`src/rtl/toy_pack.sv`:
```
// toy_pack: shared types and helpers for the instruction aligner
package toy_pack;
    typedef enum logic [1:0] {
        ALIGN_FULL = 2'd0,
        ALIGN_HALF = 2'd1,
        ALIGN_SKIP = 2'd2
    } align_state_e;

    function automatic logic is_rvc(logic [1:0] op);
        return op != 2'b11;
    endfunction
endpackage

```
`src/rtl/toy_fetch_align.sv`:
```
// toy_fetch_align: splits word-aligned fetch words into whole RVC/32-bit instructions with their PCs
module toy_fetch_align
    import toy_pack::*;
#(
    parameter int ADDR_WIDTH = 32,
    parameter logic [ADDR_WIDTH-1:0] RESET_PC = 32'h8000_0000
) (
    input  logic                  clk,
    input  logic                  rst,
    input  logic                  flush_en,
    input  logic [ADDR_WIDTH-1:0] flush_pc,
    input  logic                  word_vld,
    output logic                  word_rdy,
    input  logic [31:0]           word_data,
    output logic                  inst_vld,
    input  logic                  inst_rdy,
    output logic [31:0]           inst_pld,
    output logic [ADDR_WIDTH-1:0] inst_pc,
    output logic                  inst_is_rvc
);
    align_state_e          state_q, state_d;
    logic [15:0]           res_q, res_d;
    logic [ADDR_WIDTH-1:0] pc_q, pc_d;
    logic                  low_rvc, res_rvc, blocked, fire, take;

    assign low_rvc = is_rvc(word_data[1:0]);
    assign res_rvc = is_rvc(res_q[1:0]);
    assign blocked = rst || flush_en;
    assign fire    = inst_vld && inst_rdy;
    assign take    = word_vld && word_rdy;

    always_ff @(posedge clk) begin
        if (rst) begin
            state_q <= ALIGN_FULL;
            res_q   <= '0;
            pc_q    <= RESET_PC;
        end else begin
            state_q <= state_d;
            res_q   <= res_d;
            pc_q    <= pc_d;
        end
    end

    // Upper half of every accepted word becomes the residue; it only matters in ALIGN_HALF.
    always_comb begin
        state_d = flush_en ? (flush_pc[1] ? ALIGN_SKIP : ALIGN_FULL) :
                  state_q == ALIGN_SKIP ? (take ? ALIGN_HALF : ALIGN_SKIP) :
                  !fire ? state_q :
                  state_q == ALIGN_FULL ? (low_rvc ? ALIGN_HALF : ALIGN_FULL) :
                  (res_rvc ? ALIGN_FULL : ALIGN_HALF);
        res_d   = take ? word_data[31:16] : res_q;
        pc_d    = flush_en ? flush_pc :
                  fire ? pc_q + (inst_is_rvc ? ADDR_WIDTH'(2) : ADDR_WIDTH'(4)) : pc_q;
    end

    always_comb begin
        inst_vld    = !blocked && (state_q == ALIGN_SKIP ? 1'b0 :
                                   (state_q == ALIGN_HALF && res_rvc) ? 1'b1 : word_vld);
        word_rdy    = !blocked && (state_q == ALIGN_SKIP ? 1'b1 :
                                   (state_q == ALIGN_HALF && res_rvc) ? 1'b0 : inst_rdy);
        inst_pld    = rst ? 32'h0 :
                      state_q == ALIGN_HALF ? (res_rvc ? {16'h0, res_q} : {word_data[15:0], res_q}) :
                      low_rvc ? {16'h0, word_data[15:0]} : word_data;
        inst_pc     = rst ? RESET_PC : pc_q;
        inst_is_rvc = !rst && is_rvc(inst_pld[1:0]);
    end
endmodule
```
`config.mk`:
```
export PLATFORM = ihp-sg13g2
export DESIGN_NAME = toy_fetch_align
export DESIGN_NICKNAME = d
export VERILOG_FILES = /design/src/rtl/toy_pack.sv /design/src/rtl/toy_fetch_align.sv
export SDC_FILE = /design/constraint.sdc
export NUM_CORES = 1
export LEC_CHECK = 0
export BUFFER_PORTS_ARGS = -buffer_cell sg13g2_buf_2
export CORE_MARGIN = 20
export CORE_UTILIZATION = 52
export CTS_BUF_LIST = sg13g2_buf_2
export CTS_CLUSTER_DIAMETER = 150
export CTS_CLUSTER_SIZE = 6
export DETAILED_ROUTE_END_ITERATION = 10
export PLACE_DENSITY = 0.89
export SLEW_MARGIN = 30
export SYNTH_ARGS = -nofsm -noshare
export SYNTH_HDL_FRONTEND = slang
export SYNTH_SLANG_ARGS = --single-unit
```
`constraint.sdc`:
```
create_clock -name clk -period 3.3 [get_ports clk]
set_input_delay 0.33 -clock clk [delete_from_list [all_inputs] [get_ports clk]]
set_output_delay 0.33 -clock clk [all_outputs]
set_load 0.05 [all_outputs]
```
`ihp-sg13g2_excerpts/config.mk`:
```
# Excerpt of ihp-sg13g2/config.mk
# A value set with ?= is a default, which the design's own settings replace.
export DONT_USE_CELLS += \
sg13g2_lgcp_1 \
sg13g2_sighold \
sg13g2_slgcp_1 \
sg13g2_dfrbp_2
export MIN_ROUTING_LAYER    ?= Metal2
export MAX_ROUTING_LAYER    ?= Metal5
```
`ihp-sg13g2_excerpts/tech.lef`:
```
# Excerpt of ihp-sg13g2/lef/sg13g2_tech.lef
LAYER Metal1
  TYPE ROUTING ;
  DIRECTION HORIZONTAL ;
  PITCH 0.42 ;
  WIDTH 0.16 ;
END Metal1
LAYER Metal2
  TYPE ROUTING ;
  DIRECTION VERTICAL ;
  PITCH 0.48 ;
  WIDTH 0.20 ;
END Metal2
LAYER Metal3
  TYPE ROUTING ;
  DIRECTION HORIZONTAL ;
  PITCH 0.42 ;
  WIDTH 0.20 ;
END Metal3
LAYER Metal4
  TYPE ROUTING ;
  DIRECTION VERTICAL ;
  PITCH 0.48 ;
  WIDTH 0.20 ;
END Metal4
LAYER Metal5
  TYPE ROUTING ;
  DIRECTION HORIZONTAL ;
  PITCH 0.42 ;
  WIDTH 0.20 ;
END Metal5
# Excerpt of ihp-sg13g2/lef/sg13g2_stdcell.lef
SITE CoreSite
  CLASS CORE ;
  SIZE 0.48 BY 3.78 ;
END CoreSite
```
`ihp-sg13g2_excerpts/setRC.tcl`:
```
# Excerpt of ihp-sg13g2/setRC.tcl
# Resistance in kohm and capacitance in pF, per um of wire. Final timing uses extracted values instead.
set_layer_rc -layer Metal2 -resistance 2.53519E-03 -capacitance 1.69121E-04
set_layer_rc -layer Metal3 -resistance 1.54329E-03 -capacitance 1.82832E-04
set_layer_rc -layer Metal4 -resistance 6.31424E-04 -capacitance 1.66454E-04
set_layer_rc -layer Metal5 -resistance 6.84051E-04 -capacitance 8.57431E-05
set_wire_rc -signal -resistance 2.07259E-03 -capacitance 1.73072E-04
set_wire_rc -clock -resistance 2.48603E-03 -capacitance 1.44812E-04
```
`ihp-sg13g2_excerpts/cells.lib`:
```
/* Parts of the Liberty data used for synthesis and timing (excerpt, values as in the source). It
   holds, for a selection of cell families, the type with the most total area after synthesis (run
   1). Some cells of the worst setup path after layout (run 1) are included. Delay tables are given
   for some arcs of that path, cut to the rows and columns near its slews and loads. Where several
   tables fit an arc's edges, the slowest sets its delay; tables that set no delay on this path are
   left out. Further tables are examples, with their first few index points only. Everything else is
   left out. */
/* ihp-sg13g2/lib/sg13g2_stdcell_typ_1p20V_25C.lib */
library (sg13g2_stdcell_typ_1p20V_25C) {
  delay_model : table_lookup;
  capacitive_load_unit (1,pf);
  leakage_power_unit : "1pW";
  time_unit : "1ns";
  voltage_unit : "1V";
  nom_temperature : 25;
  nom_voltage : 1.2;
  operating_conditions (sg13g2_stdcell_typ_1p20V_25C) {
    process : 1;
    temperature : 25;
    voltage : 1.2;
  }
  power_lut_template (POWER_7x7ds1) {
    variable_1 : input_transition_time;
    variable_2 : total_output_net_capacitance;
  }
  lu_table_template (TIMING_DELAY_7x7ds1) {
    variable_1 : input_net_transition;
    variable_2 : total_output_net_capacitance;
  }
  power_lut_template (passive_POWER_7x1ds1) {
    variable_1 : input_transition_time;
  }
  cell (sg13g2_a21oi_1) {
    area : 9.072;
    cell_leakage_power : 114.477;
    pin (Y) {
      direction : "output";
      function : "!((A1*A2)+B1)";
    }
    pin (A1) {
      direction : "input";
      capacitance : 0.00301392;
    }
    pin (A2) {
      direction : "input";
      capacitance : 0.00304949;
    }
    pin (B1) {
      direction : "input";
      capacitance : 0.00287829;
    }
  }
  cell (sg13g2_a22oi_1) {
    area : 10.8486;
    pin (Y) {
      direction : "output";
      function : "!((A1*A2)+(B1*B2))";
      timing () {
        related_pin : "A2";
        timing_sense : negative_unate;
        timing_type : combinational;
        when : "(A1 * B1)";
        cell_rise (TIMING_DELAY_7x7ds1) {
          index_1 ("0.0966, 0.174");
          index_2 ("0.001, 0.0234");
          values ( \
            "0.0914372, 0.225951", \
            "0.110246, 0.254308" \
          );
        }
      }
    }
    pin (A1) {
      direction : "input";
      capacitance : 0.00310361;
    }
    pin (A2) {
      direction : "input";
      capacitance : 0.00309569;
    }
    pin (B1) {
      direction : "input";
      capacitance : 0.00303787;
    }
    pin (B2) {
      direction : "input";
      capacitance : 0.00301539;
    }
  }
  cell (sg13g2_buf_1) {
    area : 7.2576;
    pin (X) {
      direction : "output";
      function : "A";
      timing () {
        related_pin : "A";
        timing_sense : positive_unate;
        timing_type : combinational;
        cell_rise (TIMING_DELAY_7x7ds1) {
          index_1 ("0.0186, 0.0966, 0.174");
          index_2 ("0.0234, 0.039");
          values ( \
            "0.115315, 0.158891", \
            "0.149228, 0.192875", \
            "0.170779, 0.214343" \
          );
        }
        cell_fall (TIMING_DELAY_7x7ds1) {
          index_1 ("0.0186, 0.0966, 0.174");
          index_2 ("0.0234, 0.039");
          values ( \
            "0.107891, 0.142774", \
            "0.142136, 0.177085", \
            "0.163464, 0.198522" \
          );
        }
      }
    }
    pin (A) {
      direction : "input";
      capacitance : 0.00226339;
    }
  }
  cell (sg13g2_dfrbpq_1) {
    area : 48.9888;
    cell_leakage_power : 510.516;
    pin (Q) {
      direction : "output";
      function : "IQ";
      timing () {
        related_pin : "CLK";
        timing_sense : non_unate;
        timing_type : rising_edge;
        cell_rise (TIMING_DELAY_7x7ds1) {
          index_1 ("0.0186, 0.0966");
          index_2 ("0.0234, 0.039");
          values ( \
            "0.221556, 0.264872", \
            "0.259702, 0.303134" \
          );
        }
      }
    }
    pin (CLK) {
      direction : "input";
      capacitance : 0.00276968;
      internal_power () {
        rise_power (passive_POWER_7x1ds1) {
          index_1 ("0.0186, 0.0966");
          values ( \
            "0.0110468, 0.0106605" \
          );
        }
      }
    }
    pin (D) {
      direction : "input";
      capacitance : 0.00141962;
    }
    pin (RESET_B) {
      direction : "input";
      capacitance : 0.00508666;
    }
    ff (IQ,IQN) {
      clear : "RESET_B'";
      clocked_on : "CLK";
      next_state : "D";
    }
  }
  cell (sg13g2_mux2_1) {
    area : 18.144;
    cell_leakage_power : 246.339;
    pin (X) {
      direction : "output";
      function : "(!S*A0)+(S*A1)";
    }
    pin (A0) {
      direction : "input";
      capacitance : 0.00278055;
    }
    pin (A1) {
      direction : "input";
      capacitance : 0.00288461;
    }
    pin (S) {
      direction : "input";
      capacitance : 0.00505031;
    }
  }
  cell (sg13g2_nand2_1) {
    area : 7.2576;
    cell_leakage_power : 81.2456;
    pin (Y) {
      direction : "output";
      function : "!(A*B)";
      internal_power () {
        related_pin : "B";
        rise_power (POWER_7x7ds1) {
          index_1 ("0.0186, 0.0966");
          index_2 ("0.001, 0.0234");
          values ( \
            "0.00191815, 0.00206323", \
            "0.00176814, 0.00192937" \
          );
        }
      }
    }
    pin (A) {
      direction : "input";
      capacitance : 0.00288593;
    }
    pin (B) {
      direction : "input";
      capacitance : 0.00297812;
    }
  }
  cell (sg13g2_nor2_1) {
    area : 7.2576;
    cell_leakage_power : 82.9235;
    pin (Y) {
      direction : "output";
      function : "!(A+B)";
      timing () {
        related_pin : "A";
        timing_sense : negative_unate;
        timing_type : combinational;
        cell_fall (TIMING_DELAY_7x7ds1) {
          index_1 ("0.0966, 0.174");
          index_2 ("0.001, 0.0234");
          values ( \
            "0.0514367, 0.123247", \
            "0.0665129, 0.158645" \
          );
        }
      }
      timing () {
        related_pin : "B";
        timing_sense : negative_unate;
        timing_type : combinational;
        cell_fall (TIMING_DELAY_7x7ds1) {
          index_1 ("0.0186, 0.0966, 0.174");
          index_2 ("0.001, 0.0234");
          values ( \
            "0.0219387, 0.0737406", \
            "0.0431965, 0.119781", \
            "0.0545436, 0.154157" \
          );
        }
      }
    }
    pin (A) {
      direction : "input";
      capacitance : 0.00304068;
    }
    pin (B) {
      direction : "input";
      capacitance : 0.00291906;
    }
  }
  cell (sg13g2_nor2b_2) {
    area : 12.7008;
    pin (Y) {
      direction : "output";
      function : "!(A+!B_N)";
      timing () {
        related_pin : "B_N";
        timing_sense : positive_unate;
        timing_type : combinational;
        cell_rise (TIMING_DELAY_7x7ds1) {
          index_1 ("0.0186, 0.0966, 0.174, 0.3294");
          index_2 ("0.001, 0.0468");
          values ( \
            "0.0785573, 0.213982", \
            "0.116584, 0.252127", \
            "0.14183, 0.278166", \
            "0.178896, 0.316831" \
          );
        }
      }
    }
    pin (A) {
      direction : "input";
      capacitance : 0.00567165;
    }
    pin (B_N) {
      direction : "input";
      capacitance : 0.00268047;
    }
  }
}
```
# After elaboration in Yosys (flattened, before gate mapping)
# Cells that the tools add are included.
[totals]
register_bits = 50
output_inout_bits = 67
word_cells = 41
[op_classes]
addsub = 1
eq_ne = 5
n_mux = 20
n_reduce_logical = 12
[ops]
columns = ["op", "n"]
rows = [
  ["32-bit 2-to-1 mux", 7],
  ["32-bit by 3-bit adder with 32-bit output", 1],
  ["2-bit 2-to-1 mux", 5],
  ["1-bit 2-to-1 mux", 7],
  ["1-bit logical AND", 6],
  ["2-bit != test (second input constant)", 3],
  ["3-bit 2-to-1 mux", 1],
  ["3-bit nonzero test", 1],
  ["2-bit by 1-bit == test with 1-bit output (second input constant)", 1],
  ["2-bit == test (second input constant)", 1],
  ["1-bit logical NOT", 2],
  ["2-bit logical NOT", 1],
  ["2-bit nonzero test", 1],
  ["1-bit logical OR", 1],
]

# Longest topological paths before layout
# Gate-level depths: netlist (run 1).
[depth]
word_depth = 10
ltp_mapped = 10
depth_no_buf = 6

# Worst setup path before layout (run 1)
# OpenSTA, ideal clock, no wires.
[synth_timing]
kind = "input port to flip-flop"
from = "in flush_en"
to = "reg res_q[1]"
t_arrival_ns = 1.549
slack_ns = 1.634
path_stages = 9
n_path_buf = 3
cell_sequence = "buf_2 nor2_2 nand2_1 a21oi_1 nand2_1 buf_2 buf_2 mux2_1 and2_1"
[synth_between]
elab_chain_len = 4
[synth_rtl]
columns = ["element", "line", "text"]
rows = [
  ["from (decl)", "toy_fetch_align.sv:10", "input logic flush_en,"],
  ["1-bit logical OR", "toy_fetch_align.sv:28", "assign blocked = rst || flush_en;"],
  ["1-bit logical NOT", "toy_fetch_align.sv:59", "word_rdy = !blocked && (state_q == ALIGN_SKIP ? 1'b1 :"],
  ["1-bit logical AND", "toy_fetch_align.sv:59", ""],
  ["net word_rdy", "toy_fetch_align.sv:13", "output logic word_rdy,"],
  ["1-bit logical AND", "toy_fetch_align.sv:30", "assign take = word_vld && word_rdy;"],
  ["to (signal assigned)", "toy_fetch_align.sv:39", "res_q <= res_d;"],
  ["to (decl)", "toy_fetch_align.sv:22", "logic [15:0] res_q, res_d;"],
]
# The timed path passes the listed nets, and every way through them passes these cells.
# A chain may end at the register's enable or synchronous reset.

# Worst setup path after layout (run 1)
[layout_timing]
from = "reg state_q[0]"
to = "out inst_pld[17]"
[layout_between]
elab_chain_len = 3
[layout_rtl]
columns = ["element", "line", "text"]
rows = [
  ["from (decl)", "toy_fetch_align.sv:21", "align_state_e state_q, state_d;"],
  ["from (signal assigned)", "toy_fetch_align.sv:38", "state_q <= state_d;"],
  ["2-bit by 1-bit == test with 1-bit output", "toy_fetch_align.sv:62", "state_q == ALIGN_HALF ? (res_rvc ? {16'h0, res_q} : {word_data[15:0], res_q}) :"],
  ["32-bit 2-to-1 mux", "toy_fetch_align.sv:62", ""],
  ["32-bit 2-to-1 mux", "toy_fetch_align.sv:61", "inst_pld = rst ? 32'h0 :"],
  ["to (decl)", "toy_fetch_align.sv:17", "output logic [31:0] inst_pld,"],
]
# Every way passes these cells.

# The excerpt's cells in the synthesized netlist (run 1)
[synth_cells_by_type]
columns = ["lib_cell", "n", "total_area_um2"]
rows = [
  ["dfrbpq_1", 50, 2449.4],
  ["nand2_1", 64, 464.5],
  ["mux2_1", 21, 381.0],
  ["a21oi_1", 37, 335.7],
  ["nor2_1", 42, 304.8],
  ["a22oi_1", 23, 249.5],
  ["buf_1", 24, 174.2],
  ["nor2b_2", 1, 12.7],
  ["types not in the excerpt (28)", 220, 2346.0],
  ["all cells", 482, 6717.9],
]

# Worst setup path after layout (run 1), arc by arc
# With extracted wires. A load is pins plus wire; the timer also models wire resistance, so a delay can differ from the table's value at that load.
[layout_launch]
kind = "flip-flop to output port"
launch_clk_at_ns = 0.2492
[layout_arcs]
columns = ["lib_cell", "pins", "edge_in_out", "wire_delay_in_ns", "input_transition_ns", "fanout", "load_cap_pF", "arc_delay_ns"]
rows = [
  ["dfrbpq_1", "CLK to Q", "rise to rise", 0.0000, 0.0712, 8, 0.0330, 0.2737],
  ["nor2b_2", "B_N to Y", "rise to rise", 0.0003, 0.1391, 7, 0.0376, 0.2388],
  ["buf_1", "A to X", "rise to rise", 0.0005, 0.1733, 8, 0.0362, 0.2060],
  ["nor2_1", "A to Y", "rise to fall", 0.0001, 0.1533, 3, 0.0145, 0.1147],
  ["buf_1", "A to X", "fall to fall", 0.0001, 0.0802, 7, 0.0370, 0.1651],
  ["buf_1", "A to X", "fall to fall", 0.0006, 0.1201, 8, 0.0363, 0.1771],
  ["a22oi_1", "A2 to Y", "fall to rise", 0.0003, 0.1182, 1, 0.0057, 0.1255],
  ["nor2_1", "B to Y", "rise to fall", 0.0000, 0.0962, 1, 0.0054, 0.0581],
  ["buf_2", "A to X", "fall to fall", 0.0000, 0.0467, 1, 0.0537, 0.1433],
]
[layout_capture]
t_arrival_ns = 1.7542
t_required_ns = 2.9700
slack_ns = 1.2158

==> key figures, run 1 <==
STA
  – Max-fanout violation count: 0
  – Final setup violation count: 0
  – Final slew viol count: 0
  – RSZ-0062 raised after global routing: false
  – Setup TNS: 0 ns
  – Final hold viol count: 0
  – Slew HR: 82.9%
  – Period utilization: 63.2%
  – Fmax: 480 MHz
  – Setup Skew: 0.0174 ns
  – Crit path time final: 2.08 ns
  – Worst-Margin Slew: 0.430 ns

Clocking
  – CTS max path bufs: 2
  – CTS tree: done
  – CTS H-tree depth: 3
  – # hold bufs at CTS: 0
  – Worst-Skew Late Latency: 0.27 ns
  – CTS root buf: buf_2
  – Sink Count: 50
  – Clock-pin slew on the worst setup and hold paths: 0.09 ns
  – Post-CTS Setup Repair Bufs: 0
  – CTS resizes: 0
  – Num CTS Buffers: 9

GRT
  – Vias in the first global route: 3,888
  – Total track usage: 9.17%
  – Initial antenna violation count: 0
  – Largest net degree at the start of global routing: 9
  – Total grt overflow: 0
  – First-pass GRT wire length: 25,100 µm

Synth
  – Mapped Avg Cell Area: 13.9 µm²
  – Seq/Total Area, Yosys: 36.5%
  – Synth unique cells: 36
  – Post-Syn Instances: 482
  – Most common cell in the netlist: nand2_1
  – #FFs+latches synth: 50
  – Mapped Area: 6720 µm²
  – Synth area leader: dfrbpq_1
  – Area contributors post-synth: dfrbpq_1 (36%), nand2_1 (6.9%), mux2_1 (5.7%), a21oi_1 (5.0%), nor2_1 (4.5%)
  – Top FF cell, synth: dfrbpq_1
  – YS warnings: 1
  – Synth top area share: 36.5%
  – Commonest cells in the synthesized netlist: nand2_1 (64), dfrbpq_1 (50), nor2_1 (42), a21oi_1 (37), nor2b_1 (31)

Worst setup path
  – Slowest stage delay, CP: 0.27 ns
  – CP max-delay cell: dfrbpq_1
  – CP max FO: 8
  – Data required time at the worst endpoint: 2.97 ns
  – Buf/Inv on CP: 4
  – Worst setup SP type: flip-flop
  – CP Cell Sequence: nor2b_2 > buf_1 > nor2_1 > buf_1 > buf_1 > a22oi_1 > nor2_1 > buf_2
  – CP dominant cell by count: buf_1
  – RR Endpoint: pc_q[15]
  – Critical path class: reg2out
  – CP Depth: 8
  – CP Data Arrival Time: 1.75 ns
  – Reg2reg start: state_q[0]
  – Setup crit start: state_q[0]
  – R2R depth: 7
  – Register-to-register setup slack: 1.38 ns
  – Crit path capture type: primary output
  – Cell family with most CP delay: buffers and inverters
  – Worst Setup EP: inst_pld[17]

Placement
  – Detailed placement HPWL: 13,700 µm
  – RePlAce Congestion: 0.629
  – Placed inst area: 8200 µm²
  – Port Buf Inserts: 135

Floorplanning
  – Tap cells: 0
  – Die Span Y: 154 µm
  – Starting Density: 54.1%
  – I/O pin count: 136
  – Core ar.: 12,400 µm²
  – Row Count: 29
  – Die area: 23,600 µm²
  – Die width: 154 µm

Pwr
  – Pwr Density: 156 nW/µm²
  – Static leakage: 294 nW
  – Pwr Total: 1.30 mW
  – VDD IR-drop max: 4600 µV

Final layout
  – Share of layout cells above drive strength 1: 23.6%
  – Antenna diodes: 0
  – Synthesis-to-finish area growth: 23.7%
  – Nets: 744
  – Final instance area: 8310 µm²

Worst hold path
  – WHS Path Cells: 3
  – Worst hold path type: in2reg

Detailed routing
  – First-pass iteration count of the detailed router: 4
  – WL Metal4: 689 µm
  – Metal3 wire length: 7540 µm
  – Wl on Metal2: 7960 µm
  – ANT nets after route: 0
  – Routed len/inst: 24.0 µm
  – Final WL: 16,300 µm
  – DR vias: 3,900
  – DRC: 0
  – Drt initial violations: 248
  – Via/cell ratio: 5.74

Job
  – Max-cap violations: 0

Run status
  – Outcome: finished clean
-- routing by layer --
metal   up-vias  share of wire [%]  track usage [%]
Metal4        6                4.2            0.194
Metal1     2024                  -                -
Metal5        -               0.56                0
Metal2     1741                 49             22.7
Metal3      129                 46             14.8
-- power by group --
part | switching, mW | internal [mW] | total (mW)
Combinational | 0.151 | 0.0890 | 0.240
Sequential | 0.0211 | 0.843 | 0.864
Clock | 0.135 | 0.0600 | 0.195
Total | 0.307 | 0.992 | 1.30
-- flip-flops by register name, indices dropped and copies added (netlist names) --
register  flops
state_q       2
res_q        16
pc_q         32
-- through the flow --
| step | setup slack, ns | util, % | cells | hold WS, ns |
|---|---|---|---|---|
| 6_report | 1.22 | 66.9 | 679 | 0.211 |
| 5_1_grt | 1.09 | 66.9 | 679 | 0.175 |
| 4_1_cts | 1.24 | 66.9 | 679 | 0.202 |
| 3_5_place_dp | 1.35 | 66.0 | 664 | 0.292 |
| 3_3_place_gp | 1.42 | 66.0 | 664 | 0.287 |
| 2_1_floorplan | 1.63 | - | 531 | 0.276 |
-- placed cells by master, fill, tap and decap left out, types with 8 or more instances in the layout --
cell / Yosys / layout
o21ai_1: 29 / 29
tiehi: 1 / 50
dfrbpq_1: 50 / 50
xnor2_1: 15 / 15
mux2_1: 21 / 21
buf_2: 14 / 144
nor2_1: 42 / 42
a21oi_1: 37 / 37
nand2_1: 64 / 64
nor3_1: 13 / 13
inv_1: 15 / 21
nor4_2: 8 / 8
buf_1: 24 / 42
nand3_1: 11 / 11
and2_1: 25 / 25
nand4_1: 9 / 9
a22oi_1: 23 / 23
nor2b_1: 31 / 31
-- worst register-to-register path, stage by stage (launching register included) --
cell	delay, ns
dfrbpq_1	0.27
nor2b_2	0.24
a22oi_1	0.28
nand3b_1	0.31
buf_1	0.22
nor4_1	0.20
mux2_1	0.21
nor3_2	0.08
-- area by class of cell --
class	instances	area (µm²)
fill	646	4110
clock inverter	6	32.7
multi-input combinational	372	3770
timing repair buffer	177	1530
inverter	15	81.6
tie	50	363
sequential	50	2450
clock buffer	9	81.6
-- logic make-up after synthesis --
family          share of synthesized area (%)
buf+inv                                  7.27
other cells                             0.108
compound gates                           14.5
simple gates                             31.3
mux                                      5.97
flops                                    36.5
xor+xnor                                 4.32
-- worst min-delay path by stage --
stage / startpoint / endpoint / slack, ns
after CTS: flush_pc[9] / pc_q[9] / 0.20
after global routing: flush_pc[9] / pc_q[9] / 0.18
after floorplan: pc_q[0] / pc_q[0] / 0.28
final: flush_pc[9] / pc_q[9] / 0.21
after detailed placement: pc_q[0] / pc_q[0] / 0.29
after global placement: pc_q[0] / pc_q[0] / 0.29
(Power assumes the default switching activity.)
==> inputs of run 2 (changes only) <==
clock period = 2.12 ns   (was 3.3 ns; I/O delays follow)
==> run 2 against run 1 <==
Net effect:
- combinational power up 57%
- wire length rose by 2.6%
- first-iteration DRC count grew 7.3%
- global-route usage increased by 0.24 points
- clock power is 58% higher
- critical path type is now reg2reg
==> key figures, run 2 (synthesized netlist as in run 1, its figures left out) <==
Run status
  – Outcome: finished clean

Floorplanning
  – Core ar.: 12,400 µm²
  – Die width: 154 µm
  – I/O pin count: 136
  – Die area: 23,600 µm²
  – Die Span Y: 154 µm
  – Starting Density: 54.1%
  – Row Count: 29
  – Tap cells: 0

Detailed routing
  – DRC: 0
  – DR vias: 3,965
  – ANT nets after route: 0
  – Metal3 wire length: 7630 µm
  – Final WL: 16,700 µm
  – Wl on Metal2: 8200 µm
  – Drt initial violations: 266
  – Via/cell ratio: 5.81
  – WL Metal4: 836 µm
  – First-pass iteration count of the detailed router: 4
  – Routed len/inst: 24.5 µm

Job
  – Max-cap violations: 0

Placement
  – Placed inst area: 8220 µm²
  – Pre-CTS setup slack: 0.384 ns
  – RePlAce Congestion: 0.614
  – Port Buf Inserts: 135
  – Detailed placement HPWL: 14,200 µm

STA
  – Period utilization: 84.2%
  – Fmax: 560 MHz
  – Final slew viol count: 0
  – Final setup violation count: 0
  – RSZ-0062 raised after global routing: false
  – Setup Skew: 0.0211 ns
  – Max-fanout violation count: 0
  – Worst-Margin Slew: 0.509 ns
  – Setup TNS: 0 ns
  – Crit path time final: 1.79 ns
  – Final hold viol count: 0
  – Setup WS post-layout: 0.334 ns
  – Slew HR: 79.7%

GRT
  – Vias in the first global route: 3,985
  – Largest net degree at the start of global routing: 9
  – First-pass GRT wire length: 25,800 µm
  – Total track usage: 9.42%
  – Total grt overflow: 0
  – Initial antenna violation count: 0

Clocking
  – Clock-pin slew on the worst setup and hold paths: 0.08 ns
  – CTS max path bufs: 2
  – Worst-Skew Late Latency: 0.27 ns
  – Num CTS Buffers: 9
  – CTS H-tree depth: 3
  – CTS resizes: 0
  – CTS tree: done
  – Post-CTS Setup Repair Bufs: 0
  – # hold bufs at CTS: 0
  – CTS root buf: buf_2
  – Sink Count: 50

Pwr
  – Pwr Density: 244 nW/µm²
  – Comb power frac: 18.5%
  – VDD IR-drop max: 2690 µV
  – Flop pwr share: 66.3%
  – Clock group share of total power: 15.2%
  – Sw Pwr: 486 µW
  – Sw Ratio: 23.9%
  – Static leakage: 293 nW
  – Int Pwr: 1.54 mW

Final layout
  – Commonest cells after routing, fill and taps aside: buf_2 (144), nand2_1 (64), dfrbpq_1 (50), tiehi (50), buf_1 (45)
  – Final instance area: 8330 µm²
  – Synthesis-to-finish area growth: 24.0%
  – Leading registers by flop count: pc_q x32, res_q x16, state_q x2
  – Commonest non-fill, non-tap cell in the layout: buf_2
  – Max reg flops: 32
  – Core Util, Final: 67.1%
  – Nets: 747
  – Top reg by flops: pc_q
  – Antenna diodes: 0
  – Share of layout cells above drive strength 1: 23.5%

Worst setup path
  – Critical path class: reg2reg
  – RR Endpoint: pc_q[7]
  – Crit path capture type: flip-flop
  – Worst setup SP type: flip-flop
  – R2R depth: 6
  – Reg2reg start: state_q[0]
  – CP Data Arrival Time: 1.90 ns
  – CP max FO: 8
  – Data required time at the worst endpoint: 2.23 ns
  – Register-to-register setup slack: 0.33 ns

Worst hold path
  – WHS Path Cells: 2
  – Worst hold path type: in2reg
  – Hold Path Sink: pc_q[10]
  – Hold_sp: rst
-- run 2: cell count changes in the layout (fill, tap and decap cells not counted) --
cell | before | now
buf_1 | 42 | 45
-- run 2: worst max-delay path by stage --
stage / startpoint / endpoint / slack (ns) / cells past startpoint
after floorplan: flush_en / res_q[1] / 0.57 / 9
after global placement: state_q[0] / pc_q[23] / 0.49 / 7
after detailed placement: state_q[0] / pc_q[7] / 0.38 / 6
after CTS: state_q[0] / pc_q[7] / 0.34 / 6
after global routing: state_q[1] / inst_pld[31] / 0.17 / 8
final: state_q[0] / pc_q[7] / 0.33 / 6
-- run 2: critical path: stages, from the launching register on --
cell	delay [ns]
dfrbpq_1	0.27
nor2b_2	0.24
mux2_1	0.24
a221oi_1	0.41
and2_1	0.25
a21oi_2	0.08
a221oi_1	0.16
-- run 2: power by group through the flow --
stage	Sequential (mW)	Clock (mW)	Combinational, mW
after floorplan	1.36	0	0.257
after global placement	1.37	0	0.363
after detailed placement	1.37	0	0.373
after CTS	1.35	0.312	0.374
after global routing	1.35	0.350	0.405
final	1.35	0.309	0.376
-- run 2: area by class of cell --
| cell class | instances | area (µm²) |
|---|---|---|
| clock inverter | 6 | 32.7 |
| clock buffer | 9 | 81.6 |
| tie | 50 | 363 |
| multi-input combinational | 372 | 3770 |
| timing repair buffer | 180 | 1550 |
| fill | 662 | 4080 |
| sequential | 50 | 2450 |
| inverter | 15 | 81.6 |
-- run 2: per-layer routing --
layer / GRT usage, % / vias to the layer above / part of all wire, %
Metal3: 15.0 / 151 / 46
Metal5: 0 / - / 0.22
Metal1: - / 2025 / -
Metal4: 0.330 / 2 / 5.0
Metal2: 23.4 / 1787 / 49
-- run 2: per-stage QoR --
stage          cells  hold WS (ns)  power (mW)
6_report         682         0.102        2.03
5_1_grt          682        0.0730        2.10
4_1_cts          682        0.0844        2.03
3_5_place_dp     667         0.300        1.75
3_3_place_gp     667         0.292        1.73
2_1_floorplan    531         0.276        1.62
==> inputs of run 3 (changes only) <==
clock period = 1.7 ns   (was 2.12 ns; I/O delays follow)
==> run 3 against run 2 <==
Net effect:
- die area is the same
- combinational power grew 26%
- maximum frequency grew 12%
- via count grew 0.88%
- final cell count grew 1.5%
- sequential share of layout area shrank 0.34 points
- clock power grew 21%
- clock skew shrank 0.012 ns
- critical endpoint is now pc_q[24]
==> key figures, run 3 (synthesized netlist as in run 1, its figures left out) <==
Run status
  – Outcome: finished clean

STA
  – Fmax: 626 MHz
  – Crit path time final: 1.60 ns
  – Max-fanout violation count: 0
  – Setup TNS: 0 ns
  – Slew HR: 87.7%
  – RSZ-0062 raised after global routing: false
  – Final setup violation count: 0
  – Setup Skew: 0.00862 ns
  – Period utilization: 94.0%
  – Worst-Margin Slew: 0.310 ns
  – Final slew viol count: 0
  – Final hold viol count: 0

Worst setup path
  – Slowest stage delay, CP: 0.31 ns
  – CP Cell Sequence: nor2b_2 > buf_2 > buf_1 > a22oi_1 > nand2b_1 > buf_1 > a22oi_1 > and2_1 > a221oi_1
  – CP max-delay cell: nand2b_1
  – Data required time at the worst endpoint: 1.83 ns
  – Register-to-register setup slack: 0.10 ns
  – Setup crit start: state_q[0]
  – Reg2reg start: state_q[0]
  – R2R depth: 9
  – Crit path capture type: flip-flop
  – CP Data Arrival Time: 1.73 ns
  – Worst setup SP type: flip-flop
  – Buf/Inv on CP: 3
  – Cell family with most CP delay: simple AND/OR/NAND/NOR gates
  – Critical path class: reg2reg
  – CP max FO: 8
  – RR Endpoint: pc_q[24]

Detailed routing
  – ANT nets after route: 0
  – Via/cell ratio: 5.78
  – First-pass iteration count of the detailed router: 6
  – DRC: 0
  – DR vias: 4,000
  – Routed len/inst: 24.3 µm
  – Final WL: 16,800 µm
  – Metal3 wire length: 7740 µm
  – Wl on Metal2: 8380 µm
  – WL Metal4: 678 µm
  – Drt initial violations: 292

Final layout
  – Commonest non-fill, non-tap cell in the layout: buf_2
  – Final instance area: 8440 µm²
  – Leading registers by flop count: pc_q x32, res_q x16, state_q x2
  – Nets: 757
  – Share of layout cells above drive strength 1: 24.4%
  – Antenna diodes: 0
  – Commonest cells after routing, fill and taps aside: buf_2 (151), nand2_1 (64), tiehi (50), dfrbpq_1 (49), buf_1 (47)
  – Top reg by flops: pc_q
  – Max reg flops: 32
  – Synthesis-to-finish area growth: 25.6%

GRT
  – Largest net degree at the start of global routing: 9
  – Initial antenna violation count: 0
  – Vias in the first global route: 4,043
  – First-pass GRT wire length: 26,100 µm
  – Total track usage: 9.52%
  – Total grt overflow: 0

Floorplanning
  – Tap cells: 0
  – Die width: 154 µm
  – Die area: 23,600 µm²
  – I/O pin count: 136
  – Core ar.: 12,400 µm²
  – Starting Density: 54.1%
  – Die Span Y: 154 µm
  – Row Count: 29

Clocking
  – Sink Count: 50
  – CTS tree: done
  – CTS H-tree depth: 3
  – CTS root buf: buf_2
  – Worst-Skew Late Latency: 0.26 ns
  – Clock-pin slew on the worst setup and hold paths: 0.08 ns
  – # hold bufs at CTS: 0
  – CTS max path bufs: 2
  – Num CTS Buffers: 9

Pwr
  – Clock group share of total power: 14.8%
  – VDD IR-drop max: 6590 µV
  – Pwr Density: 300 nW/µm²
  – Int Pwr: 1.93 mW
  – Sw Pwr: 600 µW
  – Static leakage: 288 nW
  – Flop pwr share: 66.4%
  – Sw Ratio: 23.7%
  – Comb power frac: 18.8%

Worst hold path
  – Worst hold path type: in2reg
  – Hold_sp: flush_pc[9]
  – WHS Path Cells: 3
  – Hold Path Sink: pc_q[9]

Placement
  – Detailed placement HPWL: 14,100 µm
  – RePlAce Congestion: 0.611
  – Placed inst area: 8270 µm²
  – Port Buf Inserts: 135

Job
  – Max-cap violations: 0
==> run 3: cell types whose count changed in the layout (fill, tap and decap cells not counted), sizes merged <==
cell and delta:
buf +10
==> run 3: area by class of cell <==
class                   count  area (µm²)
multi-input cells         372        3770
tie cells                  50         363
flip-flops and latches     50        2450
repair buffers            190        1650
clock inverters             6        32.7
fillers                   645        3980
clock buffers               9        81.6
inverters                  15        81.6
==> run 3: timing repair <==
item                                    CTS  global route
pin swaps                                 0             1
endpoints found under the setup margin    1            24
gates resized for setup                   0             6
setup buffers                             4             2
==> run 3: routing by layer <==
layer | GRT usage [%] | part of all wire [%]
Metal5 | 0 | 0.21
Metal4 | 0.214 | 4.0
Metal3 | 15.3 | 46
Metal2 | 23.5 | 50
==> run 3: power groups by stage <==
stage                     registers, mW  logic [mW]  clock network [mW]
after floorplan                    1.69       0.321                   0
after global placement             1.71       0.457                   0
after detailed placement           1.71       0.468                   0
after CTS                          1.68       0.471               0.387
after global routing               1.68       0.512               0.438
final                              1.68       0.475               0.375
==> run 3: worst reg2reg max path, stage delays in order (launching register included) <==
cell and delay (ns):
dfrbpq_1 0.27, nor2b_2 0.16, buf_2 0.11, buf_1 0.07, a22oi_1 0.08, nand2b_1 0.31
buf_1 0.18, a22oi_1 0.12, and2_1 0.11, a221oi_1 0.07
==> run 3: how the worst max path moves through the flow <==
stage,endpoint,slack (ns),cells after the start
after global placement,pc_q[7],0.23,7
after detailed placement,pc_q[7],0.12,7
after global routing,inst_pld[26],0.003,7
final,pc_q[24],0.10,9
after CTS,inst_pld[28],0.02,7
after floorplan,res_q[1],0.19,9
==> run 3: through the flow <==
stage	std cells	util, %	setup WS, ns	total power [mW]	hold slack [ns]
2_1_floorplan	531	-	0.194	2.02	0.264
3_3_place_gp	671	66.6	0.234	2.17	0.290
3_5_place_dp	671	66.6	0.121	2.18	0.297
5_1_grt	692	67.9	0.00271	2.63	0.0349
4_1_cts	690	67.7	0.0186	2.54	0.0523
6_report	692	67.9	0.102	2.53	0.0670
